`src/rtl/imm_encoder.sv`:
```
// RV32I instruction packer: fields + signed immediate -> instruction word, 2-stage valid/ready pipe.
// Optional: define IMM_ENC_ERRCNT_EN to add a saturating err_cnt output.
module imm_encoder #(
    parameter logic [31:0] NOP_INST = 32'h00000013
) (
    input  logic        clk,
    input  logic        rst_n,
    input  logic        in_valid,
    output logic        in_ready,
    input  logic [2:0]  in_fmt,
    input  logic [6:0]  in_opcode,
    input  logic [4:0]  in_rd,
    input  logic [4:0]  in_rs1,
    input  logic [4:0]  in_rs2,
    input  logic [2:0]  in_funct3,
    input  logic [6:0]  in_funct7,
    input  logic [31:0] in_imm,
    output logic        out_valid,
    input  logic        out_ready,
    output logic [31:0] out_inst,
    output logic        out_err
`ifdef IMM_ENC_ERRCNT_EN
    ,
    output logic [7:0]  err_cnt
`endif
);

    typedef enum logic [2:0] {
        FMT_U      = 3'd0,
        FMT_J      = 3'd1,
        FMT_I      = 3'd2,
        FMT_S      = 3'd3,
        FMT_B      = 3'd4,
        FMT_ISHIFT = 3'd5,
        FMT_BAD6   = 3'd6,
        FMT_BAD7   = 3'd7
    } fmt_e;

    fmt_e        in_fmt_e;
    logic        imm_ok;

    logic        s1_valid;
    fmt_e        s1_fmt;
    logic [6:0]  s1_opcode;
    logic [4:0]  s1_rd;
    logic [4:0]  s1_rs1;
    logic [4:0]  s1_rs2;
    logic [2:0]  s1_f3;
    logic        s1_f7b5;
    logic [31:0] s1_imm;
    logic        s1_ok;

    logic        s2_valid;
    logic        s1_adv;
    logic        s2_adv;
    logic [31:0] enc;

    // Only funct7[5] matters (ISHIFT); the rest is intentionally dropped.
    logic        unused_f7;
    assign unused_f7 = ^{in_funct7[6], in_funct7[4:0]};

    assign in_fmt_e  = fmt_e'(in_fmt);
    assign s2_adv    = !s2_valid || out_ready;
    assign s1_adv    = !s1_valid || s2_adv;
    assign in_ready  = s1_adv;
    assign out_valid = s2_valid;

    always_comb begin
        imm_ok = 1'b0;
        case (in_fmt_e)
            FMT_U:      imm_ok = (in_imm[11:0] == '0);
            FMT_J:      imm_ok = ($signed(in_imm) >= -32'sd1048576) &&
                                 ($signed(in_imm) <=  32'sd1048574) && !in_imm[0];
            FMT_I,
            FMT_S:      imm_ok = ($signed(in_imm) >= -32'sd2048) &&
                                 ($signed(in_imm) <=  32'sd2047);
            FMT_B:      imm_ok = ($signed(in_imm) >= -32'sd4096) &&
                                 ($signed(in_imm) <=  32'sd4094) && !in_imm[0];
            FMT_ISHIFT: imm_ok = (in_imm <= 32'd31);
            default:    imm_ok = 1'b0;
        endcase
    end

    always_ff @(posedge clk or negedge rst_n) begin
        if (!rst_n) begin
            s1_valid  <= 1'b0;
            s1_fmt    <= FMT_U;
            s1_opcode <= '0;
            s1_rd     <= '0;
            s1_rs1    <= '0;
            s1_rs2    <= '0;
            s1_f3     <= '0;
            s1_f7b5   <= 1'b0;
            s1_imm    <= '0;
            s1_ok     <= 1'b0;
        end else if (s1_adv) begin
            s1_valid <= in_valid;
            if (in_valid) begin
                s1_fmt    <= in_fmt_e;
                s1_opcode <= in_opcode;
                s1_rd     <= in_rd;
                s1_rs1    <= in_rs1;
                s1_rs2    <= in_rs2;
                s1_f3     <= in_funct3;
                s1_f7b5   <= in_funct7[5];
                s1_imm    <= in_imm;
                s1_ok     <= imm_ok;
            end
        end
    end

    always_comb begin
        enc = NOP_INST;
        case (s1_fmt)
            FMT_U:      enc = {s1_imm[31:12], s1_rd, s1_opcode};
            FMT_J:      enc = {s1_imm[20], s1_imm[10:1], s1_imm[11], s1_imm[19:12],
                               s1_rd, s1_opcode};
            FMT_I:      enc = {s1_imm[11:0], s1_rs1, s1_f3, s1_rd, s1_opcode};
            FMT_S:      enc = {s1_imm[11:5], s1_rs2, s1_rs1, s1_f3, s1_imm[4:0], s1_opcode};
            FMT_B:      enc = {s1_imm[12], s1_imm[10:5], s1_rs2, s1_rs1, s1_f3,
                               s1_imm[4:1], s1_imm[11], s1_opcode};
            FMT_ISHIFT: enc = {1'b0, s1_f7b5, 5'b0, s1_imm[4:0], s1_rs1, s1_f3,
                               s1_rd, s1_opcode};
            default:    enc = NOP_INST;
        endcase
    end

    always_ff @(posedge clk or negedge rst_n) begin
        if (!rst_n) begin
            s2_valid <= 1'b0;
            out_inst <= '0;
            out_err  <= 1'b0;
        end else if (s2_adv) begin
            s2_valid <= s1_valid;
            if (s1_valid) begin
                out_inst <= s1_ok ? enc : NOP_INST;
                out_err  <= !s1_ok;
            end
        end
    end

`ifdef IMM_ENC_ERRCNT_EN
    always_ff @(posedge clk or negedge rst_n) begin
        if (!rst_n) begin
            err_cnt <= '0;
        end else if (s2_valid && out_ready && out_err && (err_cnt != '1)) begin
            err_cnt <= err_cnt + 8'd1;
        end
    end
`endif

endmodule

```
`config.mk`:
```
export PLATFORM = asap7
export DESIGN_NAME = imm_encoder
export DESIGN_NICKNAME = d
export VERILOG_FILES = /design/src/rtl/imm_encoder.sv
export SDC_FILE = /design/constraint.sdc
export NUM_CORES = 1
export LEC_CHECK = 0
export BUFFER_PORTS_ARGS = -buffer_cell BUFx2_ASAP7_75t_R
export CORE_ASPECT_RATIO = 1.4
export CORE_MARGIN = 1
export CORE_UTILIZATION = 53
export CORNER = BC
export CTS_CLUSTER_SIZE = 8
export DETAILED_ROUTE_END_ITERATION = 10
export PLACE_DENSITY = 0.77
export RECOVER_POWER = 50
export SYNTH_ARGS = -nofsm -noshare
export SYNTH_HDL_FRONTEND = slang
export SYNTH_SLANG_ARGS = --single-unit
```
`constraint.sdc`:
```
# times in ps, capacitances in fF
create_clock -name clk -period 340 [get_ports clk]
set_input_delay 17 -clock clk [delete_from_list [all_inputs] [get_ports clk]]
set_output_delay 17 -clock clk [all_outputs]
set_load 1 [all_outputs]
```
== Word-level counts from Yosys, hierarchy flattened ==
Cells that the tools add are included.

* Bits in registers: 97
* Latch bits: 0
* RAM bits: 0
* ROM bits: 0
* Output and inout bits: 35
* Logic and storage cells: 50
* Memories kept: 0

* $add $sub $neg: 0
* Multiply operators: 0
* Divide/modulo/power cells: 0
* $lt $le $gt $ge: 7
* Equality and inequality tests: 10
* Shift-type cells: 0
* Muxes and demuxes: 3
* Bitwise logic cells: 0
* Reductions and logical operators: 17

{| class="wikitable"
|+ Operators with widths
! kind !! number
|-
| 32-bit one-hot mux with 6 select lines || 1
|-
| 32-bit by 12-bit greater-or-equal comparator with 1-bit output (second input constant) || 1
|-
| 32-bit by 13-bit greater-or-equal comparator with 1-bit output (second input constant) || 1
|-
| 32-bit by 21-bit greater-or-equal comparator with 1-bit output (second input constant) || 1
|-
| 32-bit by 12-bit <= comparator with 1-bit output (second input constant) || 1
|-
| 32-bit by 13-bit <= comparator with 1-bit output (second input constant) || 1
|-
| 32-bit by 21-bit <= comparator with 1-bit output (second input constant) || 1
|-
| 32-bit by 5-bit <= comparator with 1-bit output (second input constant) || 1
|-
| 32-bit 2-to-1 mux || 1
|-
| 3-bit by 2-bit equality test with 1-bit output (second input constant) || 4
|-
| 3-bit equality test (second input constant) || 4
|-
| 12-bit zero test || 1
|-
| 3-bit by 1-bit equality test with 1-bit output (second input constant) || 2
|-
| 3-bit zero test || 2
|-
| 1-bit logical AND || 5
|-
| 1-bit one-hot mux with 5 select lines || 1
|-
| 1-bit zero test || 4
|-
| 2-bit AND reduction || 2
|-
| 1-bit logical OR || 2
|-
| 2-bit OR reduction || 1
|}

== Longest topological paths before layout ==
Gate-level depths: netlist of run 1.

* Depth after elaboration: 4
* Depth in mapped cells: 6
* Gate-level depth less buffers: 5

== Least setup slack after synthesis of run 1 ==
OpenSTA, ideal clock, no wires.

* Path kind: register -> register
* From: register s1_valid
* To: register s1_ok
* Library setup time: 15.3 ps
* Data arrival time: 156.8 ps
* Data required time: 324.7 ps
* Setup slack: 167.9 ps
* Cell stages (with the launch flop): 6
* Buffers on the path: 0
* Cell sequence: DFFASRHQNx1 > OR3x1 > AND2x4 > OA21x2 > OA211x2 > AOI22x1

* Word-level cells in the longest chain between the ends: 3

{| class="wikitable"
|+ Ends and longest elaborated chain
! element !! line !! text
|-
| start: declaration || 42 || <nowiki>logic s1_valid;</nowiki>
|-
| start signal: assignment || 97 || <nowiki>s1_valid <= in_valid;</nowiki>
|-
| 1-bit zero test || 64 || <nowiki>assign s1_adv = !s1_valid || s2_adv;</nowiki>
|-
| 1-bit logical OR || 64 ||
|-
| 2-bit AND reduction (no source line) || n/a ||
|-
| end signal: assignment || 107 || <nowiki>s1_ok <= imm_ok;</nowiki>
|-
| end: declaration || 51 || <nowiki>logic s1_ok;</nowiki>
|}

Every way passes these cells.
A chain may end at the register's enable or synchronous reset.

== Final worst setup path of run 1 ==
* From: register s1_valid
* To: register s1_rs1[2]

* Word-level cells in the longest chain between the ends: 3

{| class="wikitable"
|+ Ends and longest elaborated chain
! element !! line !! text
|-
| 1-bit zero test || 64 ||
|-
| 1-bit logical OR || 64 ||
|-
| 2-bit AND reduction (no source line) || n/a ||
|-
| end signal: assignment || 102 || <nowiki>s1_rs1 <= in_rs1;</nowiki>
|-
| end: declaration || 46 || <nowiki>logic [4:0] s1_rs1;</nowiki>
|}

Every way passes these cells.

==> results of run 1 <==
layout make-up:
cell class / count / share of cell area [%]
clock buffers: 14 / 1.81
clock inverters: 1 / 0.0904
inverters: 59 / 2.68
multi-input cells: 323 / 33.3
flip-flops and latches: 97 / 38.0
well taps: 102 / 3.07
tie cells: 97 / 4.38
repair buffers: 220 / 16.7
cell families (layout without fill, tap and decap cells):
family | after synthesis | after routing
AO/OA/AOI/OAI | 170 | 170
AND/OR/NAND/NOR | 153 | 153
flip-flops | 97 | 97
buffers and inverters | 92 | 294
other | 1 | 97
registers in the layout, summed over array words and instances, names as in the netlist, 3 cells and up:
signal and cells:
s1_imm 32, s1_opcode 7, s1_rs1 5, s1_rs2 5
s1_f3 3, out_inst 32, s1_rd 5, s1_fmt 3
repair_timing:
action	CTS	global route
endpoints found under the hold margin	104	2
hold buffers	114	2
setup buffers	0	0
cells in the final DEF, fill, tap and decap left out, types with 3 or more instances in the layout:
master       instances
BUFx2              217
DFFASRHQNx1         97
TIEHIx1             97
AO21x1              85
INVx1               58
NOR2x1              44
AND3x1              23
OA21x2              22
OR3x1               20
AND2x2              19
OAI22x1             17
NAND2x1             16
OA211x2             16
OR4x1               14
AO22x1              11
BUFx4                9
AND4x1               7
AO221x1              5
OAI21x1              5
AOI22x1              4
OR2x2                3
OA22x2               3
BUFx8                3
BUFx3                3
where the power goes:
group | total (µW) | switching [µW] | leakage (µW) | internal (µW)
registers | 479 | 53.6 | 0.0110 | 425
logic | 387 | 188 | 0.0311 | 199
clock network | 264 | 135 | 0.00148 | 128
total | 1130 | 377 | 0.0436 | 752
worst register-to-register path, stage delays in order (launching register included):
cell	delay [ps]
DFFASRHQNx1	58
OR3x1	31
AND2x4	30
BUFx6f	50
NOR2x1	40
AO21x1	15
how the worst max path moves through the flow:
stage,from,to,slack (ps),depth (start not counted)
finish,s1_valid$_DFFE_PN0P_,s1_rs1[2]$_DFFE_PN0P_,103,5
global placement,s1_fmt[1]$_DFFE_PN0P_,out_inst[11]$_DFFE_PN0P_,110,6
global route,s1_fmt[1]$_DFFE_PN0P_,out_inst[10]$_DFFE_PN0P_,99,6
detailed placement,s1_fmt[1]$_DFFE_PN0P_,out_inst[11]$_DFFE_PN0P_,109,6
CTS,s1_fmt[1]$_DFFE_PN0P_,out_inst[10]$_DFFE_PN0P_,107,6
floorplan,s1_valid$_DFFE_PN0P_,s1_ok$_DFFE_PN0P_,168,5
through the flow:
stage / setup WS [ps] / std cells
after CTS: 107 / 911
after floorplan: 168 / 609
after global routing: 99.0 / 913
final: 103 / 913
after global placement: 110 / 782
after detailed placement: 109 / 782
metal layers:
metal  track usage [%]  share of wire [%]
M7                   0                  0
M4                2.67                 10
M5                3.13                3.6
M2                22.9                 33
M3                23.0                 53
M6                   0                  0
==> flow_summary.toml, run 1 <==
[floorplanning]
rows = 51
dieArea_um2 = 192
start_util_pct = 54.2
die_y_um = 16.0
fp.coreArea_um2 = 137
die_x_um = 12.0
io_pins = 106

[detailed_routing]
vias = 5867
drc = 0
drt-initial-drc-count = 248
ant_nets = 0
avgRoutedWirePerCell_um = 1.81
wl_m2_um = 550
wl_m4_um = 167
first_pass_iters = 4
routed_via_density = 6.43
drt_wl_total_mm = 1.65
wl_m3_um = 874

[yosys]
yosysTopAreaCellShare_pct = 49.6
synth_flop_cell = "DFFASRHQNx1"
seq_area_frac_synth_pct = 49.6
netlist-cell-type-count = 31
yosys.area_share.simple_pct = 18.9
yosys.area_share.adder_pct = 0
ys_ff_latch = 97
synth_area_leader_cell = "DFFASRHQNx1"
ys_async_sr_fraction_pct = 100
synth_compound_area_share_pct = 24.5
synth_comb_area_leader = "compound AO/OA/AOI/OAI gates"
netlist_top_cells_area = "DFFASRHQNx1 (50%), AO21x1 (10%), NOR2x1 (5.2%)"
avgSynthCellArea_um2 = 0.144
yosysMostFrequentCell = "DFFASRHQNx1"
yosysWarnings = 1
synth-xor-area-share_pct = 0
synth_area_um2 = 74.1
syn_inst = 513
synth_common_cells = "DFFASRHQNx1 (97), AO21x1 (85), INVx1 (58), NOR2x1 (44), BUFx2 (29)"

[clock_network]
clkSinkCount = 97
post_cts_resized = 0
cts_tree = "done"
cts_buffers = 9
insertion_delay_ps = 48
clk_path_buf_depth = 2
cts.htree.levels = 3
root_buffer = "BUFx4"
clk_pin_slew_ps = 20

[placement]
io_buffers = 99
placed_area_um2 = 86.5
dp_hpwl_mm = 1.15
gp_congestion = 0.538

[cells_and_area]
antenna_cells = 0
final_util_pct = 70.7
multiInputGateArea_um2 = 32.2
fillerInstances = 707
final_layout_size_suffix_gt1_share_pct = 37.2
register_area_um2 = 36.8
stdcell_area_um2 = 96.8
syn_to_final_growth_pct = 30.5
finalNetCount = 878

[sta]
maxSlewHeadroom_pct = 43.1
drv_slew = 0
min_period_ps = 237
holdWs_ps = 0.637
rsz0062_at_grt = "no"
worst_slew_pin_slew_ps = 182
hold_viol_final = 0
fmax_ghz = 4.21
fin_crit_sh_pct = 69.8
fin_skew_ps = 3.30
tns_ps = 0
setup_viol = 0

[critical_path]
cpLargestDelayFamily = "simple AND/OR/NAND/NOR gates"
path_buf_inv = 1
crit_path_end_kind = "flip-flop"
r2r-start = "s1_valid$_DFFE_PN0P_"
path_max_fanout = 49
crit_arrival_ps = 273
critPathMaxStageDelay_ps = 58
rrSetupSlack_ps = 103
crit_chain = "OR3x1, AND2x4, BUFx6f, NOR2x1, AO21x1"
crit_type = "reg -> reg"
cp.required_ps = 375
r2r_end = "s1_rs1[2]$_DFFE_PN0P_"
cp-start-kind = "flip-flop"
crit_path_top_delay_cell = "DFFASRHQNx1"
r2r.worst_path.cells = 5

[global_route]
grt-ovfl-total = 0
grt_first_pass_wirelength_mm = 2.71
grt_usage_pct = 10.6
grt_max_degree = 58
grt_pass1_vias = 5620

[min_path]
hp-class = "in -> async"

[flow_run]
maxCapViolCount = 0

[power]
p_leak_uw = 0.0436
power_uw = 1130
ir_worst_vdd_mv = 4.46
powerDensity_nw_per_um2 = 11700

[status]
status = "complete, no violations"
(Power assumes the default switching activity.)
==> run 2, diff against run 1 <==
- CORE_UTILIZATION: 53 -> 51
- clock period: 340 -> 212 ps (I/O delays scaled with it)
==> run 2 against run 1 <==
Net effect: sequential share of layout area fell by 1.8 points; count of clock-buffer cells in the layout rose by 1; non-clock buffer count rose by 63; total power rose by 65%; worst setup slack got worse by 98 ps; routed wire length rose by 7.8%; combinational power rose by 77%; critical endpoint unchanged; largest cell class unchanged; highest routed layer unchanged.
==> flow_summary.toml, run 2 (synthesis gave the netlist of run 1 again) <==
[status]
status = "complete, no violations"

[critical_path]
path_buf_inv = 2
cp-start-kind = "flip-flop"
crit_path_end_kind = "flip-flop"
crit_path_top_delay_cell = "DFFASRHQNx1"
cp.required_ps = 247
cpLargestDelayFamily = "simple AND/OR/NAND/NOR gates"
rrSetupSlack_ps = 5
r2r_end = "s1_rs1[2]$_DFFE_PN0P_"
critPathMaxStageDelay_ps = 55
r2r-start = "out_valid$_DFFE_PN0P_"
crit_chain = "OR3x1, AND2x4, BUFx6f, NOR2x1, AO21x1, BUFx2"
crit_arrival_ps = 242
path_max_fanout = 37
crit_type = "reg -> reg"
r2r.worst_path.cells = 6

[detailed_routing]
vias = 6359
drt-initial-drc-count = 213
routed_via_density = 6.50
drc = 0
avgRoutedWirePerCell_um = 1.82
first_pass_iters = 4
wl_m4_um = 177
ant_nets = 0
drt_wl_total_mm = 1.78
wl_m3_um = 969
wl_m2_um = 561

[placement]
dp_hpwl_mm = 1.22
place_inst = 795
gp_congestion = 0.568
io_buffers = 99

[power]
clock_power_share_pct = 22.2
switching_power_uw = 628
ir_worst_vdd_mv = 8.25
p_seq_share_pct = 41.1
p_int_uw = 1230
powerDensity_nw_per_um2 = 18300
share_comb_of_total_power_pct = 36.8
power_uw = 1860
p_leak_uw = 0.0465
switching_share_pct = 33.7

[sta]
tns_ps = 0
fin_skew_ps = 3.52
holdWs_ps = 1.32
setup_viol = 0
drv_slew = 0
fin_crit_sh_pct = 97.8
min_period_ps = 207
fmax_ghz = 4.82
rsz0062_at_grt = "no"
maxSlewHeadroom_pct = 66.0
worst_slew_pin_slew_ps = 109
hold_viol_final = 0

[clock_network]
post_cts_resized = 0
clk_pin_slew_ps = 21
root_buffer = "BUFx4"
cts_tree = "done"
clk_path_buf_depth = 2
cts_setup_buffers = 0
clkSinkCount = 97
insertion_delay_ps = 49
cts.htree.levels = 3
cts_buffers = 9

[floorplanning]
dieArea_um2 = 198
die_x_um = 12.2
rows = 52
io_pins = 106
die_y_um = 16.3
fp.coreArea_um2 = 143
start_util_pct = 52.0

[min_path]
holdPathStages = 4
hp-class = "in -> reg"
hp-start = "in_fmt[2]"
hold_path_end = "s1_ok$_DFFE_PN0P_"

[global_route]
grt_usage_pct = 10.9
grt_pass1_vias = 5999
grt_max_degree = 39
grt-ovfl-total = 0
grt_first_pass_wirelength_mm = 2.84

[cells_and_area]
syn_to_final_growth_pct = 37.1
layout_commonest_cell = "BUFx2"
final_util_pct = 71.3
final_cell_mix = "BUFx2 (274), DFFASRHQNx1 (97), TIEHIx1 (97)"
top_regs = "out_inst (32), s1_imm (32), s1_opcode (7)"
final_layout_size_suffix_gt1_share_pct = 41.8
instances_no_fill = 979
finalNetCount = 941
antenna_cells = 0

[flow_run]
maxCapViolCount = 0
run 2: cell count changes in the layout (fill, tap and decap cells not counted):
cell,previous run,this run
BUFx6f,1,3
BUFx8,3,0
BUFx2,217,274
BUFx3,3,10
BUFx12,1,2
run 2: how the worst max path moves through the flow:
stage | start | cells past startpoint | endpoint | slack [ps]
finish | out_valid$_DFFE_PN0P_ | 6 | s1_rs1[2]$_DFFE_PN0P_ | 5
global route | out_valid$_DFFE_PN0P_ | 4 | s1_rd[1]$_DFFE_PN0P_ | 2
global placement | out_valid$_DFFE_PN0P_ | 4 | s1_rd[2]$_DFFE_PN0P_ | 16
floorplan | s1_valid$_DFFE_PN0P_ | 5 | s1_ok$_DFFE_PN0P_ | 40
CTS | out_valid$_DFFE_PN0P_ | 4 | s1_rd[1]$_DFFE_PN0P_ | 10
detailed placement | out_valid$_DFFE_PN0P_ | 4 | s1_opcode[0]$_DFFE_PN0P_ | 14
run 2: repair_timing:
action / CTS / global route
hold buffers: 163 / 5
endpoints found under the hold margin: 96 / 5
setup endpoints to repair: 0 / 0
run 2: worst reg2reg max path: stages, from the launching register on:
cell and delay [ps]:
DFFASRHQNx1 55, OR3x1 31, AND2x4 24, BUFx6f 32
NOR2x1 24, AO21x1 14, BUFx2 14
run 2: area by class of cell:
class	instances	area [µm²]
sequential	97	36.8
inverter	59	2.60
timing repair buffer	283	21.0
tap	104	3.03
multi-input combinational	323	32.2
clock buffer	15	1.68
clock inverter	1	0.0875
fill	704	40.9
tie	97	4.24
run 2: layer usage:
layer  GRT usage, %  up-vias  part of all wire (%)
M1                -     2396                     -
M2             23.2     3420                    31
M3             24.0      466                    54
M4             2.47       77                   9.9
M5             3.45        0                   4.1
M6                0        0                     0
M7                0        -                     0
run 2: metrics by stage:
| step | instance area, µm² | setup slack (ps) |
|---|---|---|
| global route | 102 | 1.66 |
| detailed placement | 87.7 | 13.9 |
| global placement | 87.7 | 16.1 |
| finish | 102 | 4.61 |
| CTS | 101 | 10.4 |
| floorplan | 78.3 | 39.9 |
run 2: power groups by stage:
| stage | combinational [µW] | clock, µW | sequential [µW] |
|---|---|---|---|
| final | 684 | 413 | 765 |
| after global routing | 713 | 432 | 770 |
| after CTS | 676 | 411 | 764 |
| after detailed placement | 587 | 0 | 780 |
| after global placement | 578 | 0 | 777 |
| after floorplan | 448 | 0 | 768 |
==> run 3, diff against run 2 <==
- CORE_UTILIZATION: 51 -> 53
- clock period: 212 -> 220 ps (I/O delays scaled with it)
==> run 3 against run 2 <==
Net effect: register-to-register slack gained 4 ps; routed wire length grew 0.90%; die area shrank 3.3%; count of clock-buffer cells in the layout shrank 3; cell area grew 0.59%; highest routed layer unchanged.
==> flow_summary.toml, run 3 (synthesis gave the netlist of run 1 again) <==
[sta]
drv_slew = 0
setup_slack_ps = 8.33
fin_crit_sh_pct = 96.2
setup_viol = 0
min_period_ps = 212
tns_ps = 0
fin_skew_ps = 3.91
hold_viol_final = 0
rsz0062_at_grt = "no"
fmax_ghz = 4.72
maxSlewHeadroom_pct = 54.7
worst_slew_pin_slew_ps = 145

[clock_network]
cts.htree.levels = 3
clkSinkCount = 97
cts_buffers = 9
cts_tree = "done"
post_cts_resized = 0
clk_path_buf_depth = 2
clk_pin_slew_ps = 22
cts_setup_buffers = 0
root_buffer = "BUFx4"
insertion_delay_ps = 50

[detailed_routing]
drt_wl_total_mm = 1.80
first_pass_iters = 4
drt-initial-drc-count = 211
drc = 0
ant_nets = 0
avgRoutedWirePerCell_um = 1.83
routed_via_density = 6.49
vias = 6364

[floorplanning]
io_pins = 106
die_y_um = 16.0
die_x_um = 12.0
fp.coreArea_um2 = 137
dieArea_um2 = 192
start_util_pct = 54.2
rows = 51

[power]
ir_worst_vdd_mv = 6.39
powerDensity_nw_per_um2 = 17900
p_leak_uw = 0.0470
power_uw = 1830

[critical_path]
crit_path_end_kind = "flip-flop"
cp.required_ps = 258
crit_arrival_ps = 249
path_max_fanout = 27
cp-start-kind = "flip-flop"
r2r.worst_path.cells = 6
crit_type = "reg -> reg"

[min_path]
hp-class = "in -> reg"
holdPathStages = 4

[global_route]
grt_max_degree = 41
grt_pass1_vias = 5943
grt_first_pass_wirelength_mm = 2.86
grt-ovfl-total = 0
grt_usage_pct = 11.2

[placement]
placed_area_um2 = 87.6
place_ws_ps = 20.9
dp_hpwl_mm = 1.19
gp_congestion = 0.540
io_buffers = 99

[status]
status = "complete, no violations"

[cells_and_area]
final_cell_mix = "BUFx2 (273), DFFASRHQNx1 (97), TIEHIx1 (97)"
stdcell_area_um2 = 102
top_regs = "out_inst (32), s1_imm (32), s1_opcode (7)"
final_util_pct = 74.7
final_layout_size_suffix_gt1_share_pct = 41.9
antenna_cells = 0
layout_commonest_cell = "BUFx2"
syn_to_final_growth_pct = 37.9
finalNetCount = 944

[flow_run]
maxCapViolCount = 0
run 3: cell type report:
cell class | count | area (µm²)
clock buffers | 12 | 1.56
flip-flops and latches | 97 | 36.8
repair buffers | 285 | 21.2
inverters | 59 | 2.60
well taps | 102 | 2.97
multi-input cells | 324 | 32.3
tie cells | 97 | 4.24
fillers | 656 | 34.6
clock inverters | 4 | 0.583
run 3: critical path, cell delays in order, from the launching register on:
cell,delay [ps]
DFFASRHQNx1,55
OR3x1,31
AND2x4,27
BUFx6f,30
NOR2x1,13
AO21x1,14
BUFx2,13
run 3: power by group:
part / switching, µW / total [µW] / internal, µW
Sequential: 80.1 / 736 / 656
Combinational: 314 / 666 / 352
Clock: 233 / 426 / 193
run 3: layer usage:
metal / part of all wire (%) / wire length (µm) / global-route usage (%)
M2: 33 / 591 / 24.2
M3: 53 / 954 / 24.4
M4: 10 / 187 / 2.67
M5: 3.5 / 63 / 3.36
M6: 0 / 0 / 0
M7: 0 / 0 / 0
run 3: worst paths after layout:
path	from	end	slack [ps]
max	out_valid$_DFFE_PN0P_	s1_rs1[1]$_DFFE_PN0P_	8
min	in_fmt[1]	s1_fmt[1]$_DFFE_PN0P_	2
max reg2reg	out_valid$_DFFE_PN0P_	s1_rs1[1]$_DFFE_PN0P_	8
min reg2reg	out_inst[4]$_DFFE_PN0P_	out_inst[4]$_DFFE_PN0P_	39
max in group asynchronous	rst_n	s1_imm[13]$_DFFE_PN0P_	153
min in group asynchronous	rst_n	out_inst[24]$_DFFE_PN0P_	20
run 3: metrics by stage:
stage | instances | hold slack (ps)
final | 980 | 1.76
after global routing | 980 | 0.871
after CTS | 971 | -13.2
after detailed placement | 792 | 21.7
after global placement | 792 | 21.7
after floorplan | 609 | -5.90
run 3: repair_timing:
action | 4_1_cts | 5_1_grt
hold buffers | 163 | 8
hold endpoints to repair | 96 | 11
endpoints found under the setup margin | 0 | 4
